## config.mk

```make
export PLATFORM = asap7
export DESIGN_NAME = piece_sequencer
export DESIGN_NICKNAME = d
export VERILOG_FILES = /design/src/rtl/piece_sequencer.sv
export SDC_FILE = /design/constraint.sdc
export NUM_CORES = 1
export LEC_CHECK = 0
export ABC_AREA = 0
export BUFFER_PORTS_ARGS = -buffer_cell BUFx2_ASAP7_75t_R
export CORE_MARGIN = 1.5
export CORE_UTILIZATION = 61
export CORNER = BC
export CTS_CLUSTER_DIAMETER = 25
export DETAILED_ROUTE_END_ITERATION = 6
export GPL_TIMING_DRIVEN = 0
export MAX_ROUTING_LAYER = M5
export PLACE_DENSITY = 0.82
export SLEW_MARGIN = 5
export SYNTH_ARGS = -nofsm -noshare
export SYNTH_HDL_FRONTEND = slang
export SYNTH_SLANG_ARGS = --single-unit
```

## constraint.sdc

```tcl
# times in ps, capacitances in fF
create_clock -name clk -period 320 [get_ports clk]
set_clock_uncertainty 10 [all_clocks]
set_input_delay 32 -clock clk [delete_from_list [all_inputs] [get_ports clk]]
set_output_delay 32 -clock clk [all_outputs]
set_load 10 [all_outputs]
```

## src/rtl/piece_sequencer.sv

```systemverilog
// Piece sequencer: fetches 7-piece bags from the bag generator, validates them,
// and serves the head piece plus a one-piece preview from an active/pending slot pair.
module piece_sequencer #(
  parameter int ERRW = 8
) (
  input  logic            clk,
  input  logic            reset,
  output logic            newbag,
  input  logic            bag_ready,
  input  logic [20:0]     bag,
  input  logic            piece_req,
  output logic [2:0]      piece,
  output logic            piece_valid,
  output logic [2:0]      preview,
  output logic            preview_valid,
  output logic            bag_err,
  output logic [ERRW-1:0] err_count
);

  typedef enum logic [1:0] {
    IDLE  = 2'd0,
    REQ   = 2'd1,
    WAIT  = 2'd2,
    CHECK = 2'd3
  } state_t;

  state_t      state_r;
  logic [20:0] act_r, pend_r, stage_r;
  logic [2:0]  idx_r;
  logic [3:0]  cnt_r;
  logic        pend_full_r;
  logic        ready_d_r;

  logic [20:0] act_s, pend_s;
  logic [2:0]  idx_s;
  logic [3:0]  cnt_s;
  logic        pend_full_s;
  logic        consume_s;
  logic        stage_ok_s;
  logic        load_s;
  logic [2:0]  piece_s, preview_s;
  logic        piece_valid_s, preview_valid_s;

  function automatic logic [2:0] get_entry(input logic [20:0] b, input logic [2:0] k);
    case (k)
      3'd0:    get_entry = b[2:0];
      3'd1:    get_entry = b[5:3];
      3'd2:    get_entry = b[8:6];
      3'd3:    get_entry = b[11:9];
      3'd4:    get_entry = b[14:12];
      3'd5:    get_entry = b[17:15];
      3'd6:    get_entry = b[20:18];
      default: get_entry = 3'd0;
    endcase
  endfunction

  // A code of 7 sets bit 7, so only a true permutation of 0..6 yields exactly 8'h7F.
  function automatic logic bag_is_perm(input logic [20:0] b);
    logic [7:0] seen;
    seen = 8'd0;
    for (int k = 0; k < 7; k++) begin
      seen = seen | (8'd1 << get_entry(b, 3'(k)));
    end
    bag_is_perm = (seen == 8'h7F);
  endfunction

  assign consume_s  = piece_req && (cnt_r != 4'd0);
  assign stage_ok_s = bag_is_perm(stage_r);
  assign load_s     = (state_r == CHECK) && stage_ok_s;

  // Next slot state: consume (with swap from pending), then accept a validated bag.
  always_comb begin
    act_s       = act_r;
    pend_s      = pend_r;
    idx_s       = idx_r;
    cnt_s       = cnt_r;
    pend_full_s = pend_full_r;
    if (consume_s) begin
      if ((cnt_r == 4'd1) && pend_full_r) begin
        act_s       = pend_r;
        idx_s       = 3'd0;
        cnt_s       = 4'd7;
        pend_full_s = 1'b0;
      end else begin
        idx_s = idx_r + 3'd1;
        cnt_s = cnt_r - 4'd1;
      end
    end else begin
      cnt_s = cnt_r;
    end
    if (load_s) begin
      if (cnt_s == 4'd0) begin
        act_s = stage_r;
        idx_s = 3'd0;
        cnt_s = 4'd7;
      end else begin
        pend_s      = stage_r;
        pend_full_s = 1'b1;
      end
    end else begin
      pend_full_s = pend_full_s;
    end
  end

  // Head and preview values derived from the next slot state so outputs can be registered.
  always_comb begin
    piece_s         = 3'd0;
    piece_valid_s   = 1'b0;
    preview_s       = 3'd0;
    preview_valid_s = 1'b0;
    if (cnt_s != 4'd0) begin
      piece_valid_s = 1'b1;
      piece_s       = get_entry(act_s, idx_s);
    end else begin
      piece_valid_s = 1'b0;
    end
    if (cnt_s >= 4'd2) begin
      preview_valid_s = 1'b1;
      preview_s       = get_entry(act_s, idx_s + 3'd1);
    end else if ((cnt_s == 4'd1) && pend_full_s) begin
      preview_valid_s = 1'b1;
      preview_s       = get_entry(pend_s, 3'd0);
    end else begin
      preview_valid_s = 1'b0;
      preview_s       = 3'd0;
    end
  end

  // Slot storage and registered serving outputs.
  always_ff @(posedge clk or posedge reset) begin
    if (reset) begin
      act_r         <= 21'd0;
      pend_r        <= 21'd0;
      idx_r         <= 3'd0;
      cnt_r         <= 4'd0;
      pend_full_r   <= 1'b0;
      piece         <= 3'd0;
      piece_valid   <= 1'b0;
      preview       <= 3'd0;
      preview_valid <= 1'b0;
    end else begin
      act_r         <= act_s;
      pend_r        <= pend_s;
      idx_r         <= idx_s;
      cnt_r         <= cnt_s;
      pend_full_r   <= pend_full_s;
      piece         <= piece_s;
      piece_valid   <= piece_valid_s;
      preview       <= preview_s;
      preview_valid <= preview_valid_s;
    end
  end

  // Fetch FSM: newbag is registered, so it is raised on every transition into REQ.
  always_ff @(posedge clk or posedge reset) begin
    if (reset) begin
      state_r   <= IDLE;
      newbag    <= 1'b0;
      stage_r   <= 21'd0;
      ready_d_r <= 1'b0;
      bag_err   <= 1'b0;
      err_count <= {ERRW{1'b0}};
    end else begin
      ready_d_r <= bag_ready;
      newbag    <= 1'b0;
      bag_err   <= 1'b0;
      case (state_r)
        IDLE: begin
          if ((cnt_r == 4'd0) || !pend_full_r) begin
            state_r <= REQ;
            newbag  <= 1'b1;
          end else begin
            state_r <= IDLE;
          end
        end
        REQ: begin
          state_r <= WAIT;
        end
        WAIT: begin
          if (bag_ready && !ready_d_r) begin
            stage_r <= bag;
            state_r <= CHECK;
          end else begin
            state_r <= WAIT;
          end
        end
        CHECK: begin
          if (stage_ok_s) begin
            state_r <= IDLE;
          end else begin
            bag_err <= 1'b1;
            if (err_count != {ERRW{1'b1}}) begin
              err_count <= err_count + {{(ERRW-1){1'b0}}, 1'b1};
            end else begin
              err_count <= err_count;
            end
            state_r <= REQ;
            newbag  <= 1'b1;
          end
        end
        default: begin
          state_r <= IDLE;
        end
      endcase
    end
  end

endmodule

```

==> key figures, run 1 <==
Critical path
  – WP buf/inv: 5
  – Cell family with most CP delay: simple AND/OR/NAND/NOR gates
  – Crit path max fanout: 19
  – Setup CP Type: register to register
  – Arr. time, crit path: 341 ps
  – Worst setup SP type: register
  – Critical register-to-register path startpoint: stage_r[12]$_DFFE_PP0P_
  – Endpoint class of the critical path: register
  – CP Cell Sequence: BUFx6f > INVx1 > OA33x2 > AND4x1 > OR4x1 > OR3x2 > OR4x1 > BUFx6f > BUFx12f > BUFx12f > NAND2x1 > OA21x2
  – Critical-path top delay cell: DFFASRHQNx1
  – Worst Setup SP: stage_r[12]$_DFFE_PP0P_
  – CP peak stage delay: 46 ps
  – CP required: 348 ps

STA
  – RSZ-0062 raised after global routing: false
  – Final setup TNS: 0 ps
  – Max Fclk: 3190 MHz
  – Slew @ Worst Pin: 104 ps
  – Final setup vio count: 0
  – Slew headroom: 0.676
  – Hold Slack: 6.08 ps
  – Slew Limit Fails: 0
  – Crit path time final: 313 ps
  – Final period util: 0.979
  – Final worst setup slack: 6.70 ps
  – Fin. Hold Viols: 0

Synth
  – Synth cell types: 42
  – Synth Warn #: 1
  – Post-synthesis compound-gate area fraction: 0.218
  – Post-Synthesis Cells: 560
  – Sequential element share of the synthesized area: 0.441
  – Simple-Gate Fraction of Synth Area: 0.242
  – Main combinational cell family by area after synthesis: simple AND/OR/NAND/NOR gates
  – Post-synthesis share of cell area spent on xor and xnor gates: 0.0101
  – Flip-flop and latch count after synthesis: 92
  – Syn_area_per_cell: 0.141 um2
  – Syn Std Cell Area: 79.0 um2
  – Adder-Cell Fraction of Synth Area: 0

Cells and area
  – Area Overhead vs Synth: 21.8%
  – Final core area utilization: 0.767
  – Commonest non-fill, non-tap cell in the layout: BUFx2
  – Fillers: 601
  – Ant. Diodes: 0
  – Commonest cells after routing, fill and taps aside: BUFx2 (103), DFFASRHQNx1 (92), TIEHIx1 (92)
  – Ratio of cells with drive above 1 in the final layout: 0.415
  – Nets: 801

Flow run
  – Max-cap violations: 0

Route
  – Post-route ant nets: 0
  – Via count: 6101
  – Wirelength per Cell: 2.06 um
  – DRC Markers: 0
  – Drt via density: 7.07
  – WL final: 1780 um
  – DR pass1 iterations: 4
  – Initial DRC count: 223

Global routing
  – Tot GR Track Use: 0.134
  – Total gr overflow: 0
  – Global-route wire length before repair: 2740 um
  – Vias in the first global route: 5497
  – Pin count of the biggest net entering global routing: 34

Worst hold path
  – Worst Min Path Start: piece_req
  – Hold Path Class: primary input to register

Placed design
  – IO Port Bufs: 42
  – Pre-CTS WS: -4.34 ps
  – Post-DP HPWL: 1240 um
  – Global placement routability congestion: 0.651

CTS
  – Clock Sink Count: 92
  – Clock Latency Late Sink: 50 ps
  – Clk buf depth: 2
  – Reg clk slew, reported paths: 21 ps
  – Total CTS buffers: 9
  – CTS root buf: BUFx4
  – Max H-tree Level: 3
  – TritonCTS clock tree: built

Outcome
  – Run status: finished clean

Floorplanning
  – Initial Util: 0.630
  – Die span in y: 14.4 um
  – Core Area: 126 um2
  – # IOs: 43
  – Full die area: 207 um2
  – Die span in x: 14.4 um
  – FP Rows: 41

Pwr
  – Max IR drop VDD: 0.00851 V
  – LEAKAGE: 52.5 nW
  – Power Dens Cells: 27800 nW/um2
  – Total power: 0.00268 W
Yosys cell counts:
master,instances,area share
DFFASRHQNx1,92,0.44
INVx1,59,0.033
NAND2x1,57,0.063
OA21x2,49,0.063
AND2x2,47,0.052
AO21x1,41,0.045
AND3x1,23,0.025
NOR2x1,21,0.023
OR3x1,21,0.023
OA33x2,15,0.028
OAI21x1,14,0.021
BUFx2,13,0.012
OR4x1,12,0.015
BUFx6f,11,0.020
AOI21x1,10,0.015
OR2x2,10,0.011
AO32x1,7,0.010
AND4x1,6,0.0077
BUFx3,6,0.0066
OA211x2,6,0.0089
AO33x2,4,0.0074
XNOR2x2,4,0.0081
AO22x2,3,0.0055
BUFx12f,3,0.010
BUFx4f,3,0.0044
INVx2,3,0.0022
AO221x1,2,0.0037
AO22x1,2,0.0033
NAND3x1,2,0.0041
OR3x2,2,0.0026
AND2x4,1,0.0018
AND4x2,1,0.0015
AO211x2,1,0.0030
NAND2x2,1,0.0018
NAND3x2,1,0.0037
NOR2x2,1,0.0018
NOR3x1,1,0.0020
OA22x2,1,0.0018
OAI22x1,1,0.0018
OR5x1,1,0.0015
TIEHIx1,1,0.00055
XOR2x2,1,0.0020
area by class of cell:
class	instances	area, um2	share of cell area
inverter	62	2.86	0.0297
timing repair buffer	115	9.29	0.0965
clock buffer	12	1.34	0.0139
tap	82	2.39	0.0248
tie	92	4.02	0.0418
sequential	92	34.9	0.362
buffer	35	3.95	0.0411
multi-input combinational	369	37.1	0.386
clock inverter	4	0.365	0.00379
through the flow:
step	instance area, um2	cells
after global placement	88.5	775
final	96.2	863
after CTS	95.1	849
after floorplan	83.0	651
after global routing	96.2	863
after detailed placement	89.1	777
sequential cells by signal, indices dropped and copies added, names as in the netlist, 2 cells and up:
register and cells:
preview 3, piece 3, pend_r 21, idx_r 3, stage_r 21, state_r 2
err_count 8, cnt_r 4, act_r 21
cells by family (layout without fill, tap and decap cells):
kind of cell | after synthesis | after routing
and+or+nand+nor | 208 | 208
AOI/OAI and AO/OA | 156 | 156
buffers and inverters | 98 | 228
xor gates and xnor gates | 5 | 5
DFF | 92 | 92
other | 1 | 92
power by group:
| group | switching [W] | total [W] | internal [W] |
|---|---|---|---|
| combinational | 0.000839 | 0.00165 | 0.000813 |
| clock | 0.000155 | 0.000263 | 0.000108 |
| sequential | 0.000124 | 0.000763 | 0.000638 |
worst reg2reg max path, stage delays in order (launching register included):
cell,delay [ps]
DFFASRHQNx1,46
BUFx6f,17
INVx1,13
OA33x2,28
AND4x1,15
OR4x1,30
OR3x2,31
OR4x1,31
BUFx6f,17
BUFx12f,16
BUFx12f,21
NAND2x1,10
OA21x2,17
worst paths after layout:
| kind | end | slack [ps] | cells after the start |
|---|---|---|---|
| max in group asynchronous | piece[1]$_DFF_PP0_ | 203 | 6 |
| hold reg to reg | err_count[7]$_DFFE_PP0P_ | 29 | 1 |
| min in group asynchronous | stage_r[13]$_DFFE_PP0P_ | 11 | 4 |
| setup reg to reg | pend_r[5]$_DFFE_PP0P_ | 7 | 12 |
| hold / removal | cnt_r[2]$_DFF_PP0_ | 6 | 3 |
| setup / recovery | pend_r[5]$_DFFE_PP0P_ | 7 | 12 |
routing by layer:
layer  GRT usage  wire [um]
M2         0.228        595
M4        0.0228        219
M3         0.218        904
M5        0.0319         57
M7             -          0
M6             -          0
what timing repair did:
item / 4_1_cts / 5_1_grt
pin swaps: 0 / 3
hold endpoints to repair: 50 / 4
resized for setup: 0 / 6
hold buffers: 46 / 1
endpoints found under the setup margin: 11 / 11
setup buffers: 10 / 14
No activity file was read; power rests on OpenSTA's default activity.
==> inputs of run 2 (changes only) <==
- BUFFER_PORTS_ARGS: -buffer_cell BUFx2_ASAP7_75t_R -> not set
- CORE_UTILIZATION: 61 -> 64
- DONT_BUFFER_PORTS: not set -> 1
==> key figures, run 2 (synthesis gave the netlist of run 1 again) <==
CTS
  – CTS root buf: BUFx4
  – Clk buf depth: 2 (unchanged)
  – Clock Sink Count: 92 (unchanged)
  – Max H-tree Level: 3 (unchanged)
  – TritonCTS clock tree: built
  – Reg clk slew, reported paths: 22 ps (about the same)
  – Clock Latency Late Sink: 50 ps (about the same)
  – Total CTS buffers: 9 (unchanged)

Global routing
  – Total gr overflow: 0 (unchanged)
  – Pin count of the biggest net entering global routing: 40 (+18%)
  – Vias in the first global route: 5576 (+1.4%)
  – Global-route wire length before repair: 2840 um (+3.6%)
  – Tot GR Track Use: 0.145 (+0.0114)

Critical path
  – CP peak stage delay: 55 ps (+10 ps)
  – Arr. time, crit path: 343 ps (+2 ps)
  – CP endpoint: pend_r[15]$_DFFE_PP0P_
  – R2R Setup Slk: 4 ps (-3 ps)
  – Worst Reg2Reg Path Length in Cells: 11 (-1)
  – Most common cell on crit path: BUFx6f
  – CP required: 346 ps (about the same)
  – Reg-to-reg endpoint: pend_r[15]$_DFFE_PP0P_
  – Endpoint class of the critical path: register
  – Critical-path top delay cell: DFFASRHQNx1
  – CP Cell Sequence: INVx1 > OA33x2 > AND2x2 > AO22x1 > OR3x2 > OR4x1 > BUFx6f > BUFx12f > BUFx6f > NAND2x1 > OA21x2
  – Worst setup SP type: register
  – Setup CP Type: register to register
  – Crit path max fanout: 11 (-8)
  – Critical register-to-register path startpoint: stage_r[8]$_DFFE_PP0P_
  – Worst Setup SP: stage_r[8]$_DFFE_PP0P_

Route
  – Via count: 6312 (+3.5%)
  – Drt via density: 7.47 (+5.7%)
  – Post-route ant nets: 0 (unchanged)
  – Initial DRC count: 212 (-4.9%)
  – WL final: 1930 um (+8.5%)
  – Detail Route M3 WL: 1000 um (+11%)
  – DR pass1 iterations: 4 (unchanged)
  – DRC Markers: 0 (unchanged)
  – M4 wire len: 257 um (+17%)
  – Wl on M2: 615 um (+3.4%)
  – Wirelength per Cell: 2.28 um (+11%)

STA
  – Fin. Hold Viols: 0 (unchanged)
  – Final setup vio count: 0 (unchanged)
  – Slew headroom: 0.765 (+0.0890)
  – Slew Limit Fails: 0 (unchanged)
  – Max Fclk: 3160 MHz (-1.0%)
  – Final period util: 0.989 (+0.00998)
  – Slew @ Worst Pin: 75.0 ps (-28.5 ps)
  – Crit path time final: 316 ps (+3.19 ps)

Floorplanning
  – Initial Util: 0.661 (+0.0315)
  – FP Rows: 40 (-2.4%)
  – Full die area: 199 um2 (-3.7%)
  – Die span in y: 14.1 um (-1.9%)
  – # IOs: 43 (unchanged)
  – Core Area: 120 um2 (-4.8%)
  – Die span in x: 14.1 um (-1.9%)

Cells and area
  – Biggest regs: act_r: 21 flops, pend_r: 21 flops, stage_r: 21 flops
  – Final core area utilization: 0.797 (+0.0305)
  – Fillers: 524 (-13%)
  – Area Overhead vs Synth: 20.6%
  – Commonest cells after routing, fill and taps aside: DFFASRHQNx1 (92), TIEHIx1 (92), BUFx2 (88)
  – Cell Count, Final, Fillers Out: 845 (-2.1%)
  – Nets: 785 (-2.0%)
  – Ratio of cells with drive above 1 in the final layout: 0.403 (-0.0122)
  – Ant. Diodes: 0 (unchanged)

Flow run
  – Max-cap violations: 0 (unchanged)

Outcome
  – Run status: finished clean

Placed design
  – Placed Instances: 733 (-5.7%)
  – IO Port Bufs: 0 (-100%)
  – Post-DP HPWL: 1220 um (-2.1%)
  – Global placement routability congestion: 0.607 (-6.9%)

Pwr
  – LEAKAGE: 52.7 nW (+0.45%)
  – Power Dens Cells: 28500 nW/um2 (+2.3%)
  – Max IR drop VDD: 0.0193 V (+130%)
  – Total power: 0.00271 W (+1.3%)

Worst hold path
  – Hold Path Class: primary input to register
-- run 2: changes by cell type in the layout (fill, tap and decap cells not counted), sizes merged --
cell	previous run	this run
BUF	162	147
INV	66	65
-- run 2: layer usage --
metal / global-route usage / up-vias / part of all wire
M1: - / 2227 / -
M2: 0.255 / 3373 / 0.32
M3: 0.236 / 637 / 0.52
M4: 0.0271 / 75 / 0.13
M5: 0.0237 / 0 / 0.026
M6: - / 0 / 0
M7: - / - / 0
-- run 2: area by class of cell --
cell class / count / area, um2 / share of cell area
Inverter: 62 / 2.86 / 0.0300
Multi-Input combinational cell: 369 / 37.1 / 0.390
Tap cell: 80 / 2.33 / 0.0245
Clock buffer: 13 / 1.37 / 0.0144
Buffer: 36 / 4.21 / 0.0442
Tie cell: 92 / 4.02 / 0.0422
Sequential cell: 92 / 34.9 / 0.366
Timing Repair Buffer: 98 / 8.22 / 0.0863
Clock inverter: 3 / 0.248 / 0.00260
-- run 2: report_power, final --
group | internal (W) | switching, W | total, W
Clock | 0.000106 | 0.000150 | 0.000256
Sequential | 0.000638 | 0.000125 | 0.000764
Combinational | 0.000826 | 0.000866 | 0.00169
Total | 0.00157 | 0.00114 | 0.00271
-- run 2: how the worst min path moves through the flow --
stage                    from                   to  slack (ps)  depth (start not counted)
detailed placement  bag_ready  ready_d_r$_DFF_PP0_          12                          0
finish              piece_req   cnt_r[2]$_DFF_PP0_           3                          3
global placement    bag_ready  ready_d_r$_DFF_PP0_          12                          0
floorplan           bag_ready  ready_d_r$_DFF_PP0_          12                          0
CTS                 piece_req   cnt_r[2]$_DFF_PP0_           3                          3
global route        piece_req   cnt_r[2]$_DFF_PP0_           2                          3
-- run 2: worst max-delay path, delay by kind of cell (launching register included) --
kind | cells | cell delay, ps
and+or+nand+nor | 4 | 83
AOI/OAI and AO/OA | 3 | 73
buffers and inverters | 4 | 74
DFF | 1 | 55
-- run 2: repair_timing --
| action | 4_1_cts | 5_1_grt |
|---|---|---|
| gates resized for setup | 1 | 8 |
| setup endpoints to repair | 11 | 12 |
| gates cloned | 0 | 1 |
| setup buffers | 11 | 12 |
| hold buffers | 72 | 0 |
| pin swaps | 0 | 2 |
| endpoints found under the hold margin | 48 | 0 |
-- run 2: per-stage QoR --
stage,hold slack [ps],TNS (ps),setup slack (ps),area (um2)
2_1_floorplan,12.0,0,24.3,83.0
3_5_place_dp,12.2,-54.0,-5.56,86.0
5_1_grt,2.22,-0.809,-0.809,95.3
4_1_cts,2.90,0,0.634,93.9
6_report,3.37,0,3.50,95.3
3_3_place_gp,12.1,-47.6,-4.89,85.3
